This run uses the IHP SG13G2 PDK with a modified .lib file. The gates' delay, capacitance and power values were changed, so the results differ from those of the original IHP SG13G2. The other PDK files (.lef, .gds, wire RC) are unchanged.

### config.mk
export PLATFORM = ihp-sg13g2
export DESIGN_NAME = logic_nibble_packer_flat
export DESIGN_NICKNAME = d
export VERILOG_FILES = /design/src/rtl/logic_nibble_packer_pkg.sv /design/src/rtl/logic_nibble_packer_if.sv /design/src/rtl/logic_nibble_packer_acc.sv /design/src/rtl/logic_nibble_packer.sv /design/src/flat_wrapper.sv
export SDC_FILE = /design/constraint.sdc
export NUM_CORES = 1
export LEC_CHECK = 0
export BUFFER_PORTS_ARGS = -buffer_cell sg13g2_buf_2
export CAP_MARGIN = 20
export CORE_MARGIN = 35
export CORE_UTILIZATION = 54
export DETAILED_ROUTE_END_ITERATION = 16
export LIB_FILES = /design/modified/sg13g2_stdcell_typ_1p20V_25C.lib
export PLACE_DENSITY = 0.89
export SETUP_SLACK_MARGIN = 0.1
export SLEW_MARGIN = 20
export SYNTH_ARGS = -nofsm -noshare
export SYNTH_HDL_FRONTEND = slang
export SYNTH_SLANG_ARGS = --single-unit
### constraint.sdc
create_clock -name clk -period 0.8 [get_ports clk]
set_input_delay 0 -clock clk [delete_from_list [all_inputs] [get_ports clk]]
set_output_delay 0 -clock clk [all_outputs]
set_load 0.1 [all_outputs]
### src/rtl/logic_nibble_packer_pkg.sv
// Shared constants, slot state encoding and the fill-counter width helper
// for the nibble packer.
package nibble_pkg;

  localparam int NIBBLE_W_DEF = 4;
  localparam int NIBBLES_DEF  = 4;

  typedef enum logic {
    SLOT_EMPTY = 1'b0,
    SLOT_FULL  = 1'b1
  } slot_state_e;

  function automatic int fill_width(input int n);
    return $clog2(n + 1);
  endfunction

endpackage

### src/rtl/logic_nibble_packer_if.sv
// Nibble input bus and word output handshake of the packer. The packer
// side is the slave; the nibble driver / word consumer side is the master.
interface logic_nibble_packer_if
  import nibble_pkg::*;
#(
  parameter int NIBBLE_W = NIBBLE_W_DEF,
  parameter int NIBBLES  = NIBBLES_DEF
);

  logic [NIBBLE_W-1:0]              data_i;
  logic                             en_i;
  logic                             clear_i;
  logic [NIBBLE_W*NIBBLES-1:0]      word_o;
  logic                             word_valid_o;
  logic                             word_ready_i;
  logic [fill_width(NIBBLES)-1:0]   fill_o;
  logic                             overflow_o;

  modport master (
    output data_i, en_i, clear_i, word_ready_i,
    input  word_o, word_valid_o, fill_o, overflow_o
  );

  modport slave (
    input  data_i, en_i, clear_i, word_ready_i,
    output word_o, word_valid_o, fill_o, overflow_o
  );

endinterface

### src/rtl/logic_nibble_packer_acc.sv
// Nibble accumulator: slot registers filled in index order plus a wrapping
// fill counter; done flags the edge on which the last nibble arrives.
module nibble_acc
  import nibble_pkg::*;
#(
  parameter int NIBBLE_W = NIBBLE_W_DEF,
  parameter int NIBBLES  = NIBBLES_DEF
) (
  input  logic                            clk,
  input  logic                            rst_n,
  input  logic                            clear,
  input  logic                            en,
  input  logic [NIBBLE_W-1:0]             data,
  output logic [fill_width(NIBBLES)-1:0]  fill,
  output logic [NIBBLE_W*NIBBLES-1:0]     word,
  output logic                            done
);

  localparam int FW = fill_width(NIBBLES);

  logic [NIBBLE_W-1:0] slot_q [NIBBLES];
  logic [FW-1:0]       fill_q;

  always_comb begin
    done = en && (fill_q == FW'(NIBBLES - 1));
  end

  // The completed word must include the nibble arriving this cycle, so the
  // slot currently being written is bypassed with the live input.
  always_comb begin
    word = '0;
    for (int i = 0; i < NIBBLES; i++) begin
      word[i*NIBBLE_W +: NIBBLE_W] = (FW'(i) == fill_q) ? data : slot_q[i];
    end
  end

  always_ff @(posedge clk or negedge rst_n) begin
    if (!rst_n) begin
      fill_q <= '0;
      for (int i = 0; i < NIBBLES; i++) slot_q[i] <= '0;
    end else if (clear) begin
      fill_q <= '0;
      for (int i = 0; i < NIBBLES; i++) slot_q[i] <= '0;
    end else if (en) begin
      for (int i = 0; i < NIBBLES; i++) begin
        if (FW'(i) == fill_q) slot_q[i] <= data;
      end
      fill_q <= done ? '0 : fill_q + FW'(1);
    end
  end

  assign fill = fill_q;

endmodule

### src/rtl/logic_nibble_packer.sv
// Receive-side nibble packer: accumulates nibbles LSB-first into words and
// offers them on a single-entry valid/ready slot, flagging dropped words.
module logic_nibble_packer
  import nibble_pkg::*;
#(
  parameter int NIBBLE_W = NIBBLE_W_DEF,
  parameter int NIBBLES  = NIBBLES_DEF
) (
  input  logic                  clk,
  input  logic                  rst_n,
  logic_nibble_packer_if.slave  bus
);

  localparam int FW = fill_width(NIBBLES);
  localparam int WW = NIBBLE_W * NIBBLES;

  slot_state_e    state_q, state_d;
  logic [WW-1:0]  word_q;
  logic [WW-1:0]  word_new;
  logic           overflow_q;
  logic [FW-1:0]  fill;
  logic           done;
  logic           handshake;
  logic           load;
  logic           drop;

  nibble_acc #(
    .NIBBLE_W (NIBBLE_W),
    .NIBBLES  (NIBBLES)
  ) u_acc (
    .clk   (clk),
    .rst_n (rst_n),
    .clear (bus.clear_i),
    .en    (bus.en_i),
    .data  (bus.data_i),
    .fill  (fill),
    .word  (word_new),
    .done  (done)
  );

  always_ff @(posedge clk or negedge rst_n) begin
    if (!rst_n) begin
      state_q    <= SLOT_EMPTY;
      word_q     <= '0;
      overflow_q <= 1'b0;
    end else begin
      state_q    <= state_d;
      overflow_q <= bus.clear_i ? 1'b0 : (overflow_q | drop);
      if (bus.clear_i)  word_q <= '0;
      else if (load)    word_q <= word_new;
    end
  end

  // A full slot that is handed off on the same edge a new word completes
  // reloads immediately; without the handoff the new word is lost.
  always_comb begin
    state_d   = state_q;
    load      = 1'b0;
    drop      = 1'b0;
    handshake = (state_q == SLOT_FULL) && bus.word_ready_i;
    case (state_q)
      SLOT_EMPTY: begin
        if (done) begin
          state_d = SLOT_FULL;
          load    = 1'b1;
        end
      end
      SLOT_FULL: begin
        if (done && handshake) begin
          load = 1'b1;
        end else if (done) begin
          drop = 1'b1;
        end else if (handshake) begin
          state_d = SLOT_EMPTY;
        end
      end
      default: state_d = SLOT_EMPTY;
    endcase
    if (bus.clear_i) begin
      state_d = SLOT_EMPTY;
      load    = 1'b0;
      drop    = 1'b0;
    end
  end

  always_comb begin
    bus.word_valid_o = (state_q == SLOT_FULL);
    bus.word_o       = word_q;
    bus.fill_o       = fill;
    bus.overflow_o   = overflow_q;
  end

endmodule

### src/flat_wrapper.sv
// flat-port wrapper written by rule: the top's interface ports become plain ports
module logic_nibble_packer_flat import nibble_pkg::*;
#(
  parameter int NIBBLE_W = NIBBLE_W_DEF,
  parameter int NIBBLES  = NIBBLES_DEF
)
  (clk, rst_n, bus_data_i, bus_en_i, bus_clear_i, bus_word_ready_i, bus_word_o, bus_word_valid_o, bus_fill_o, bus_overflow_o);
  logic_nibble_packer_if #(.NIBBLE_W(NIBBLE_W), .NIBBLES(NIBBLES)) bus_i ();
  input  logic clk;
  input  logic rst_n;
  input wire logic [$bits(bus_i.data_i)-1:0] bus_data_i;
  input wire logic [$bits(bus_i.en_i)-1:0] bus_en_i;
  input wire logic [$bits(bus_i.clear_i)-1:0] bus_clear_i;
  input wire logic [$bits(bus_i.word_ready_i)-1:0] bus_word_ready_i;
  output wire logic [$bits(bus_i.word_o)-1:0] bus_word_o;
  output wire logic [$bits(bus_i.word_valid_o)-1:0] bus_word_valid_o;
  output wire logic [$bits(bus_i.fill_o)-1:0] bus_fill_o;
  output wire logic [$bits(bus_i.overflow_o)-1:0] bus_overflow_o;
  assign bus_i.data_i = bus_data_i;
  assign bus_i.en_i = bus_en_i;
  assign bus_i.clear_i = bus_clear_i;
  assign bus_i.word_ready_i = bus_word_ready_i;
  assign bus_word_o = bus_i.word_o;
  assign bus_word_valid_o = bus_i.word_valid_o;
  assign bus_fill_o = bus_i.fill_o;
  assign bus_overflow_o = bus_i.overflow_o;
  logic_nibble_packer #(.NIBBLE_W(NIBBLE_W), .NIBBLES(NIBBLES)) u_core (.clk(clk), .rst_n(rst_n), .bus(bus_i));
endmodule
### ihp-sg13g2_excerpts/config.mk
# Excerpt of ihp-sg13g2/config.mk
# The design's config.mk overrides what is set with ?=.
export DONT_USE_CELLS += \
sg13g2_lgcp_1 \
sg13g2_sighold \
sg13g2_slgcp_1 \
sg13g2_dfrbp_2
export CORE_MARGIN ?= 17.5
export PLACE_DENSITY ?= 0.65
export MIN_ROUTING_LAYER    ?= Metal2
export MAX_ROUTING_LAYER    ?= Metal5
### ihp-sg13g2_excerpts/tech.lef
# Excerpt of ihp-sg13g2/lef/sg13g2_tech.lef
LAYER Metal1
  TYPE ROUTING ;
  DIRECTION HORIZONTAL ;
  PITCH 0.42 ;
  WIDTH 0.16 ;
END Metal1
LAYER Metal2
  TYPE ROUTING ;
  DIRECTION VERTICAL ;
  PITCH 0.48 ;
  WIDTH 0.20 ;
END Metal2
LAYER Metal3
  TYPE ROUTING ;
  DIRECTION HORIZONTAL ;
  PITCH 0.42 ;
  WIDTH 0.20 ;
END Metal3
LAYER Metal4
  TYPE ROUTING ;
  DIRECTION VERTICAL ;
  PITCH 0.48 ;
  WIDTH 0.20 ;
END Metal4
LAYER Metal5
  TYPE ROUTING ;
  DIRECTION HORIZONTAL ;
  PITCH 0.42 ;
  WIDTH 0.20 ;
END Metal5
# Excerpt of ihp-sg13g2/lef/sg13g2_stdcell.lef
SITE CoreSite
  CLASS CORE ;
  SIZE 0.48 BY 3.78 ;
END CoreSite
### ihp-sg13g2_excerpts/setRC.tcl
# Excerpt of ihp-sg13g2/setRC.tcl
# Resistance in kohm and capacitance in pF, per um of wire. Final timing uses extracted values instead.
set_layer_rc -layer Metal2 -resistance 2.53519E-03 -capacitance 1.69121E-04
set_layer_rc -layer Metal3 -resistance 1.54329E-03 -capacitance 1.82832E-04
set_layer_rc -layer Metal4 -resistance 6.31424E-04 -capacitance 1.66454E-04
set_layer_rc -layer Metal5 -resistance 6.84051E-04 -capacitance 8.57431E-05
set_wire_rc -signal -resistance 2.07259E-03 -capacitance 1.73072E-04
set_wire_rc -clock -resistance 2.48603E-03 -capacitance 1.44812E-04
### ihp-sg13g2_excerpts/modified/cells.lib
/* Modified .lib (not the original IHP SG13G2 values) */
/* An excerpt, not the whole library; the values are the modified ones that the flow read. It holds,
   for a selection of cell families, the type with the most total area after synthesis. It also
   covers part of the worst setup path after synthesis. Some of that path's arcs have their delay
   table, with only the index points near the path's slews and loads. Further tables are examples,
   with their first few index points only. Other cells, attributes and tables are omitted. */
/* /design/modified/sg13g2_stdcell_typ_1p20V_25C.lib (modified) */
library (sg13g2_stdcell_typ_1p20V_25C) {
  delay_model : table_lookup;
  capacitive_load_unit (1,pf);
  leakage_power_unit : "1pW";
  time_unit : "1ns";
  voltage_unit : "1V";
  nom_voltage : 1.2;
  power_lut_template (POWER_7x7ds1) {
    variable_1 : input_transition_time;
    variable_2 : total_output_net_capacitance;
  }
  lu_table_template (TIMING_DELAY_7x7ds1) {
    variable_1 : input_net_transition;
    variable_2 : total_output_net_capacitance;
  }
  power_lut_template (passive_POWER_7x1ds1) {
    variable_1 : input_transition_time;
  }
  cell (sg13g2_a21oi_2) {
    area : 14.5152;
    cell_leakage_power : 345.708;
    pin (Y) {
      direction : "output";
      function : "!((A1*A2)+B1)";
      timing () {
        related_pin : "A1";
        timing_sense : negative_unate;
        timing_type : combinational;
        cell_rise (TIMING_DELAY_7x7ds1) {
          index_1 ("0.0186, 0.0966");
          index_2 ("0.001, 0.0468, 0.078");
          values ( \
            "0.0388472, 0.162453, 0.244792", \
            "0.0612411, 0.191913, 0.27467" \
          );
        }
      }
    }
    pin (A1) {
      direction : "input";
      capacitance : 0.00674313;
    }
    pin (A2) {
      direction : "input";
      capacitance : 0.00705312;
    }
    pin (B1) {
      direction : "input";
      capacitance : 0.00654253;
    }
  }
  cell (sg13g2_and3_1) {
    area : 12.7008;
    cell_leakage_power : 230.259;
    pin (X) {
      direction : "output";
      function : "(A*B*C)";
      timing () {
        related_pin : "A";
        timing_sense : positive_unate;
        timing_type : combinational;
        cell_rise (TIMING_DELAY_7x7ds1) {
          index_1 ("0.0186, 0.0966");
          index_2 ("0.001, 0.0234");
          values ( \
            "0.0566373, 0.10427", \
            "0.076671, 0.124625" \
          );
        }
      }
    }
    pin (A) {
      direction : "input";
      capacitance : 0.00238358;
    }
    pin (B) {
      direction : "input";
      capacitance : 0.00236355;
    }
    pin (C) {
      direction : "input";
      capacitance : 0.00237113;
    }
  }
  cell (sg13g2_buf_1) {
    area : 7.2576;
    cell_leakage_power : 145.618;
    pin (X) {
      direction : "output";
      function : "A";
    }
    pin (A) {
      direction : "input";
      capacitance : 0.00296504;
    }
  }
  cell (sg13g2_buf_8) {
    area : 23.5872;
    pin (X) {
      direction : "output";
      function : "A";
      timing () {
        related_pin : "A";
        timing_sense : positive_unate;
        timing_type : combinational;
        cell_rise (TIMING_DELAY_7x7ds1) {
          index_1 ("0.0966, 0.174");
          index_2 ("0.001, 0.1872");
          values ( \
            "0.0711957, 0.127448", \
            "0.0898898, 0.147635" \
          );
        }
      }
    }
    pin (A) {
      direction : "input";
      capacitance : 0.0112212;
    }
  }
  cell (sg13g2_dfrbpq_1) {
    area : 48.9888;
    cell_leakage_power : 530.937;
    pin (Q) {
      direction : "output";
      function : "IQ";
      timing () {
        related_pin : "CLK";
        timing_sense : non_unate;
        timing_type : rising_edge;
        cell_rise (TIMING_DELAY_7x7ds1) {
          index_1 ("0.0186, 0.0966");
          index_2 ("0.108, 0.18");
          values ( \
            "0.27377, 0.393277", \
            "0.29656, 0.416143" \
          );
        }
      }
    }
    pin (CLK) {
      direction : "input";
      capacitance : 0.00340671;
      internal_power () {
        rise_power (passive_POWER_7x1ds1) {
          index_1 ("0.0186, 0.0966");
          values ( \
            "0.0118201, 0.0114067" \
          );
        }
      }
    }
    pin (D) {
      direction : "input";
      capacitance : 0.00174613;
    }
    pin (RESET_B) {
      direction : "input";
      capacitance : 0.00625659;
    }
    ff (IQ,IQN) {
      clear : "RESET_B'";
      clocked_on : "CLK";
      next_state : "D";
    }
  }
  cell (sg13g2_inv_1) {
    area : 5.4432;
    cell_leakage_power : 68.0435;
    pin (Y) {
      direction : "output";
      function : "!(A)";
      timing () {
        related_pin : "A";
        timing_sense : negative_unate;
        timing_type : combinational;
        cell_rise (TIMING_DELAY_7x7ds1) {
          index_1 ("0.0186, 0.0966, 0.174");
          index_2 ("0.001, 0.0234");
          values ( \
            "0.0185082, 0.0764072", \
            "0.0358501, 0.114641", \
            "0.0445134, 0.144927" \
          );
        }
      }
    }
    pin (A) {
      direction : "input";
      capacitance : 0.00275275;
    }
  }
  cell (sg13g2_mux2_1) {
    area : 18.144;
    cell_leakage_power : 261.119;
    pin (X) {
      direction : "output";
      function : "(!S*A0)+(S*A1)";
      timing () {
        related_pin : "A0";
        timing_sense : positive_unate;
        timing_type : combinational;
        cell_rise (TIMING_DELAY_7x7ds1) {
          index_1 ("0.0186, 0.0966, 0.174");
          index_2 ("0.001, 0.0234");
          values ( \
            "0.0427694, 0.0810001", \
            "0.0619949, 0.100406", \
            "0.0750777, 0.113972" \
          );
        }
      }
      internal_power () {
        related_pin : "S";
        rise_power (POWER_7x7ds1) {
          index_1 ("0.0186, 0.0966, 0.174");
          index_2 ("0.001, 0.0234, 0.039");
          values ( \
            "0.00608144, 0.00633644, 0.00635486", \
            "0.00602024, 0.00626231, 0.00630144", \
            "0.00599933, 0.00619397, 0.00623524" \
          );
        }
      }
    }
    pin (A0) {
      direction : "input";
      capacitance : 0.00333666;
    }
    pin (A1) {
      direction : "input";
      capacitance : 0.00346153;
    }
    pin (S) {
      direction : "input";
      capacitance : 0.00606037;
    }
  }
  cell (sg13g2_nand2_1) {
    area : 7.2576;
    cell_leakage_power : 75.5584;
    pin (Y) {
      direction : "output";
      function : "!(A*B)";
      internal_power () {
        related_pin : "B";
        rise_power (POWER_7x7ds1) {
          index_1 ("0.0186, 0.0966");
          index_2 ("0.001, 0.0234, 0.039");
          values ( \
            "0.00191815, 0.00206323, 0.00203896", \
            "0.00176814, 0.00192937, 0.00193448" \
          );
        }
      }
    }
    pin (A) {
      direction : "input";
      capacitance : 0.00274163;
    }
    pin (B) {
      direction : "input";
      capacitance : 0.00282921;
    }
  }
  cell (sg13g2_nand2_2) {
    area : 10.8864;
    pin (Y) {
      direction : "output";
      function : "!(A*B)";
      timing () {
        related_pin : "B";
        timing_sense : negative_unate;
        timing_type : combinational;
        cell_fall (TIMING_DELAY_7x7ds1) {
          index_1 ("0.0186, 0.0966, 0.174");
          index_2 ("0.001, 0.0468, 0.078");
          values ( \
            "0.032869, 0.130521, 0.195683", \
            "0.0562084, 0.16675, 0.232614", \
            "0.0693118, 0.197669, 0.266517" \
          );
        }
      }
    }
    pin (A) {
      direction : "input";
      capacitance : 0.00531204;
    }
    pin (B) {
      direction : "input";
      capacitance : 0.00542747;
    }
  }
  cell (sg13g2_nor2b_1) {
    area : 9.072;
    cell_leakage_power : 110.719;
    pin (Y) {
      direction : "output";
      function : "!(A+!B_N)";
    }
    pin (A) {
      direction : "input";
      capacitance : 0.00391746;
    }
    pin (B_N) {
      direction : "input";
      capacitance : 0.00303635;
    }
  }
  cell (sg13g2_nor3_2) {
    area : 16.3296;
    pin (Y) {
      direction : "output";
      function : "!(A+B+C)";
      timing () {
        related_pin : "B";
        timing_sense : negative_unate;
        timing_type : combinational;
        cell_rise (TIMING_DELAY_7x7ds1) {
          index_1 ("0.0186, 0.0966, 0.174");
          index_2 ("0.001, 0.0468, 0.078");
          values ( \
            "0.0394655, 0.164331, 0.248053", \
            "0.0544386, 0.182078, 0.266131", \
            "0.063321, 0.198052, 0.282265" \
          );
        }
      }
    }
    pin (A) {
      direction : "input";
      capacitance : 0.00771798;
    }
    pin (B) {
      direction : "input";
      capacitance : 0.00770741;
    }
    pin (C) {
      direction : "input";
      capacitance : 0.00746628;
    }
  }
  cell (sg13g2_or3_1) {
    area : 12.7008;
    cell_leakage_power : 126.8;
    pin (X) {
      direction : "output";
      function : "(A+B+C)";
      timing () {
        related_pin : "A";
        timing_sense : positive_unate;
        timing_type : combinational;
        cell_rise (TIMING_DELAY_7x7ds1) {
          index_1 ("0.0186, 0.0966");
          index_2 ("0.001, 0.0234");
          values ( \
            "0.045835, 0.0938599", \
            "0.0748638, 0.123169" \
          );
        }
      }
    }
    pin (A) {
      direction : "input";
      capacitance : 0.0033725;
    }
    pin (B) {
      direction : "input";
      capacitance : 0.00328592;
    }
    pin (C) {
      direction : "input";
      capacitance : 0.003124;
    }
  }
  cell (sg13g2_xnor2_1) {
    area : 14.5152;
    cell_leakage_power : 309.68;
    pin (Y) {
      direction : "output";
      function : "!(A^B)";
      timing () {
        related_pin : "A";
        timing_sense : non_unate;
        timing_type : combinational;
        cell_rise (TIMING_DELAY_7x7ds1) {
          index_1 ("0.0186, 0.0966");
          index_2 ("0.001, 0.0234, 0.039");
          values ( \
            "0.041885, 0.14354, 0.212787", \
            "0.0630921, 0.168309, 0.237837" \
          );
        }
      }
    }
    pin (A) {
      direction : "input";
      capacitance : 0.00539692;
    }
    pin (B) {
      direction : "input";
      capacitance : 0.00488478;
    }
  }
}
Results with the modified .lib:
After elaboration in Yosys (flattened, before gate mapping)
Index checks and enable logic that the tools add are counted.
Operators by class
  bitwise gates (word level): 2
  reduce and logical (&&, ||, !) cells: 6
  muxes and demuxes: 24
  eq/ne operators: 4
  add/sub/neg operators: 1
Operators by type and width (count)
  $mux 16: 4
  $mux 4: 4
  $mux 1: 11
  $mux 3: 3
  $eq 2x3->1 const A: 2
  $pmux 1 s2: 2
  $reduce_bool 2->1: 2
  $add 3x1->3 const B: 1
  $eq 1x3->1 const A: 1
  $eq 3x2->1 const B: 1
  $logic_and 1x1->1: 3
  $logic_not 3->1: 1
  $not 1->1: 1
  $or 1x1->1: 1
Storage, ports and cells
  input bits: 9
  bits in registers: 37
  output and inout bits: 21
  logic and storage cells: 45

Logic depth before layout (Yosys ltp)
  depth after elaboration: 8
  gate-level depth with buffers: 6
  depth with buffers taken out: 4

Cells and area by module
Synthesis repeated with hierarchy kept, for this count alone.
Unflattened totals
  cell total of the unflattened synthesis: 174
  area, all modules: 3420.1 um^2
By module, submodules not included
  nibble_acc: cells an instance 97, seq. area each 930.8 um^2, area each 1966.8 um^2, times used 1
  logic_nibble_packer: cells an instance 77, seq. area each 881.8 um^2, area each 1453.3 um^2, times used 1

Least setup slack after synthesis
Ideal clock, no wire load.
  path kind: reg-to-reg
  from: reg u_core.u_acc.fill_q[1], in the netlist u_core.u_acc.fill[1]
  to: reg u_core.word_q[6], in the netlist u_core.bus.word_o[6]
  data arrival time: 0.816 ns
  data required time: 0.726 ns
  stages on the path, launching flop included: 6
  setup slack: -0.090 ns
  buffers on the path: 1
  setup time: 0.074 ns
  period minus slack after synthesis: 0.890 ns
  path through: dfrbpq_1 > nand3_1 > nor3_2 > buf_8 > nand2_2 > a21oi_2
On the way
  cells in the longest elaborated chain, start to end: 7
  elaborated cells on any way between the ends: 12
  those cells by class: eq/ne (2); mux (7); reduce/logical (3)
RTL lines
  from (decl): RTL line logic_nibble_packer_acc.sv:22  | logic [FW-1:0] fill_q;
  from (signal assigned): RTL line logic_nibble_packer_acc.sv:48  | fill_q <= done ? '0 : fill_q + FW'(1);
  $eq 3x2->1: RTL line logic_nibble_packer_acc.sv:25  | done = en && (fill_q == FW'(NIBBLES - 1));
  $logic_and 1x1->1: RTL line logic_nibble_packer_acc.sv:25
  $logic_and 1x1->1: RTL line logic_nibble_packer.sv:69  | if (done && handshake) begin
  $mux 1: RTL line logic_nibble_packer.sv:69
  $pmux 1 s2: RTL line logic_nibble_packer.sv:61  | case (state_q)
  $mux 1: RTL line logic_nibble_packer.sv:79  | if (bus.clear_i) begin
  $reduce_bool 2->1 (no line)
  to (signal assigned): RTL line logic_nibble_packer.sv:50  | else if (load) word_q <= word_new;
  to (decl): RTL line logic_nibble_packer.sv:18  | logic [WW-1:0] word_q;
Parallel ways exist; a longest one is shown, timed or not. The select of a mux whose other input is x is not followed.
A chain may end at the register's enable or synchronous reset.

Final worst setup path
  from: reg u_core.u_acc.fill_q[0], in the netlist u_core.u_acc.fill[0]
  to: reg u_core.word_q[1], in the netlist u_core.bus.word_o[1]
Same word-level chain as after synthesis.

The excerpt's cells in the synthesized netlist
Cells by type
  dfrbpq_1: count 33, total area 1616.6 um^2
  mux2_1: count 16, total area 290.3 um^2
  nand2_1: count 20, total area 145.2 um^2
  nor2b_1: count 13, total area 117.9 um^2
  a21oi_2: count 6, total area 87.1 um^2
  nand2_2: count 6, total area 65.3 um^2
  buf_1: count 5, total area 36.3 um^2
  buf_8: count 1, total area 23.6 um^2
  nor3_2: count 1, total area 16.3 um^2
  xnor2_1: count 1, total area 14.5 um^2
  and3_1: count 1, total area 12.7 um^2
  or3_1: count 1, total area 12.7 um^2
  inv_1: count 1, total area 5.4 um^2
  types not in the excerpt (9): count 35, total area 306.6 um^2
  total: count 140, total area 2750.6 um^2

Worst setup path after synthesis, arc by arc
Ideal clock, no wire load.
Start of the path
  path kind: reg-to-reg
  clock arrival at the launching flip-flop: 0.0000 ns
Arcs
  dfrbpq_1: pins CLK->Q, edges rise->rise, input slew 0.0000 ns, load capacitance 0.1192 pF, cell delay 0.2869 ns, output arrival 0.2869 ns
  nand3_1: pins B->Y, edges rise->fall, input slew 0.2924 ns, load capacitance 0.0115 pF, cell delay 0.1954 ns, output arrival 0.4823 ns
  nor3_2: pins B->Y, edges fall->rise, input slew 0.1570 ns, load capacitance 0.0291 pF, cell delay 0.1430 ns, output arrival 0.6252 ns
  buf_8: pins A->X, edges rise->rise, input slew 0.1368 ns, load capacitance 0.0500 pF, cell delay 0.0959 ns, output arrival 0.7211 ns
  nand2_2: pins B->Y, edges rise->fall, input slew 0.0325 ns, load capacitance 0.0068 pF, cell delay 0.0497 ns, output arrival 0.7708 ns
  a21oi_2: pins A1->Y, edges fall->rise, input slew 0.0339 ns, load capacitance 0.0017 pF, cell delay 0.0452 ns, output arrival 0.8161 ns
End of the path
  data arrival time: 0.8161 ns
  data required time: 0.7264 ns
  setup slack: -0.0896 ns

Results with the modified .lib:
==> results.md <==
- Outcome: completed
- Time the worst path needs with I/O delays and setup: 0.7060 ns
- Cell Chain, Critical Path: nand3_1 -> nor3_2 -> buf_8 -> nand2_2 -> a21oi_1
- WP data required: 0.90 ns
- DP HPWL: 4217 µm
- Total GRT Usage: 3.785%
- Clock power share: 24.4%
- Post-Place Cells: 178
- H-tree level count: 3
- Syn Nets: 149
- Critical path data arrival time: 0.80 ns
- Gr ovfl total: 0
- Max-cap viol count: 0
- Max-fanout violation count: 0
- Avg WL per Cell: 26.96 µm
- CP Launch Type: flip-flop
- Synth Register Bits: 33
- Clock root cell: buf_4
- Slew Limit Fails: 0
- NumNets Final: 209
- CP max stage delay: 0.15 ns
- Routed vias/inst: 5.673
- P&R area growth vs syn: 25.46%
- Num CTS Buffers: 9
- Final worst path period share: 88.25%
- Commonest cells post-synth: 33 x dfrbpq_1, 20 x nand2_1, 16 x mux2_1
- Die Span Y: 141.4 µm
- Metal4 wire len: 71 µm
- Yosys top cell by area: dfrbpq_1
- TNS Setup: 0 ns
- Unrepaired setup endpoints after global routing: yes
- Global-route wire length before repair: about 8100 µm
- Die X: 141.4 µm
- CORE AREA: 0.004834 mm²
- Tot Pwr: around 3.6 mW
- Most common flop cell mapped by yosys: dfrbpq_1
- CTS tree: done
- Final hold vios: 0
- Antenna viol nets, final: 0
- Most common cell in the netlist: dfrbpq_1
- Pwr/cell area: 1056 mW/mm²
- Max frequency: 1416 MHz
- Hold Path Stages: 3
- Synth top area cells: dfrbpq_1 59%, mux2_1 11%, nand2_1 5.3%
- Vias in the first global route: 1,190
- Metal3 WL: 2327 µm
- Iteration-0 DRC Markers: around 70
- Slowest CP cell: nor3_2
- Reg2reg path depth: 5
- Avg Cell Area, Syn: 19.65 µm²
- Power Internal: 2.952 mW
- Fill count: 224
- # IOs: 30
- Sequential share of power: 67.9%
- Largest net degree at the start of global routing: 9
- First-pass DRT Iterations: 4
- N_diodes: 0
- Mapped cell area: 0.002751 mm²
- Max clock buf depth: 2
- Initial antenna violation count: 0
- Top sig layer: Metal4
- TAP cells: 0
- Register area share after synthesis: roughly three fifths
- Syn. warnings: 1
- Share of cells above drive strength 1: 35.12%
- Post-synthesis cell count: 140
- Worst vdd ir: a little over 7000 µV
- Part of the power in combinational logic: under 10%
- Netlist cell types: 22
- Hold WC Path Type: input port to flip-flop
- DRC Markers: 0
- Worst rel slew slack: 91.86%
- Worst setup EP type: flip-flop
- Die ar.: 0.01999 mm²
- Setup Viol. Count Final: 0
- Sink Count: 33
- Final wirelength: roughly 5500 µm
- Post-synth top area share: 58.77%
- Peak fanout along the critical path: 7
- P_sw: 0.6921 mW
- Buffers on Ports: 29
- Clock-pin transition on the worst setup and hold timing paths: 0.03 ns
- Later-pin clock latency in the skew report: about 0.17 ns
- Critical path class: flip-flop to flip-flop
- Worst Tran Pin Value: 0.2041 ns
- Vias after detailed routing: about 1,200
- Starting density of the core: 56.91%
- Metal2 routed wirelength after detailed routing: 3128 µm
- Layout Cells excl Fill: 205
- Gpl congestion: between 0.5 and 0.6
- Setup Skew: 0.006409 ns
- FP Rows: 18
- Leak: around 160 nW
- Switching share of power: 18.99%
sequential cells by signal, indices dropped and copies added, names as in the netlist:
name                     cells
u_core.u_acc.slot_q         12
u_core.bus.word_o           16
u_core.bus.overflow_o        1
u_core.bus.word_valid_o      1
u_core.u_acc.fill            3
critical path: cells and delay by family, from the launching register on:
| family | cells | cell delay [ns] |
|---|---|---|
| AOI/OAI and AO/OA | 1 | 0.08 |
| buffers and inverters | 1 | 0.10 |
| and+or+nand+nor | 3 | 0.34 |
| DFF | 1 | 0.13 |
cells in the final DEF, fill, tap and decap left out, drive strengths merged, types with 3 or more instances in the layout:
cell / synthesis / routed
nand2: 26 / 26
a21oi: 14 / 14
dlygate4sd3: 0 / 6
buf: 9 / 68
mux2: 16 / 16
nand3: 3 / 3
dfrbpq: 33 / 33
nor2: 13 / 13
nor3: 6 / 6
nor2b: 13 / 13
per-layer routing:
metal / vias up / GRT usage (%)
Metal1: 617 / -
Metal2: 528 / 9.689
Metal3: 18 / 5.860
Metal4: 0 / 0
Metal5: - / 0
what timing repair did:
item,CTS,global route
gates resized for setup,2,11
endpoints found under the setup margin,13,15
setup buffers,0,5
hold buffers,3,3
hold endpoints to repair,7,3
pin swaps,0,8
power groups by stage:
| stage | Clock [mW] | Combinational [mW] | Sequential (mW) |
|---|---|---|---|
| 2_1_floorplan | 0 | 0.118 | 2.55 |
| 3_3_place_gp | 0 | 0.250 | 2.50 |
| 3_5_place_dp | 0 | 0.256 | 2.50 |
| 4_1_cts | 0.905 | 0.264 | 2.48 |
| 5_1_grt | 0.983 | 0.296 | 2.48 |
| 6_report | 0.888 | 0.280 | 2.48 |
kinds of logic (layout without fill, tap and decap cells):
| family | count (synthesis) | in the layout | synth area share (%) |
|---|---|---|---|
| and+or+nand+nor | 65 | 65 | 20.45 |
| DFF | 33 | 33 | 58.77 |
| muxes | 16 | 16 | 10.55 |
| AOI/OAI and AO/OA | 14 | 14 | 5.805 |
| buffers and inverters | 10 | 75 | 3.364 |
| xor gates and xnor gates | 2 | 2 | 1.055 |
through the flow:
| stage | setup WS, ns | hold WS [ns] | util (%) | area (µm²) |
|---|---|---|---|---|
| after detailed placement | 0.05428 | 0.1226 | 63.40 | 3065 |
| after floorplan | 0.05793 | 0.05821 | - | 2758 |
| final | 0.09400 | 0.02223 | 71.40 | 3451 |
| after global routing | 0.05924 | 0.01184 | 71.40 | 3451 |
| after global placement | 0.1140 | 0.1182 | 63.40 | 3065 |
| after CTS | 0.1003 | 0.0001306 | 68.51 | 3311 |
path summary, 6_finish.rpt:
check | from | slack, ns | end
worst max-delay path | u_core.u_acc.fill[0]$_DFFE_PN0P_ | 0.09 | u_core.bus.word_o[1]$_DFFE_PN0P_
worst max register to register | u_core.u_acc.fill[0]$_DFFE_PN0P_ | 0.09 | u_core.bus.word_o[1]$_DFFE_PN0P_
worst min-delay path | bus_word_ready_i | 0.02 | u_core.bus.word_valid_o$_DFF_PN0_
min in group asynchronous | rst_n | 0.26 | u_core.u_acc.slot_q[5]$_DFFE_PN0P_
worst min register to register | u_core.bus.word_o[9]$_DFFE_PN0P_ | 0.19 | u_core.bus.word_o[9]$_DFFE_PN0P_
max in group asynchronous | rst_n | 0.30 | u_core.bus.word_o[12]$_DFFE_PN0P_
final cells by class:
cell class	count	area [µm²]	share of cell area, %
inverter	1	5.443	0.1577
sequential	33	1624	47.06
clock buffer	16	194.1	5.626
timing repair buffer	58	564.3	16.35
multi-input combinational	97	1063	30.81
(Power assumes the default switching activity.)
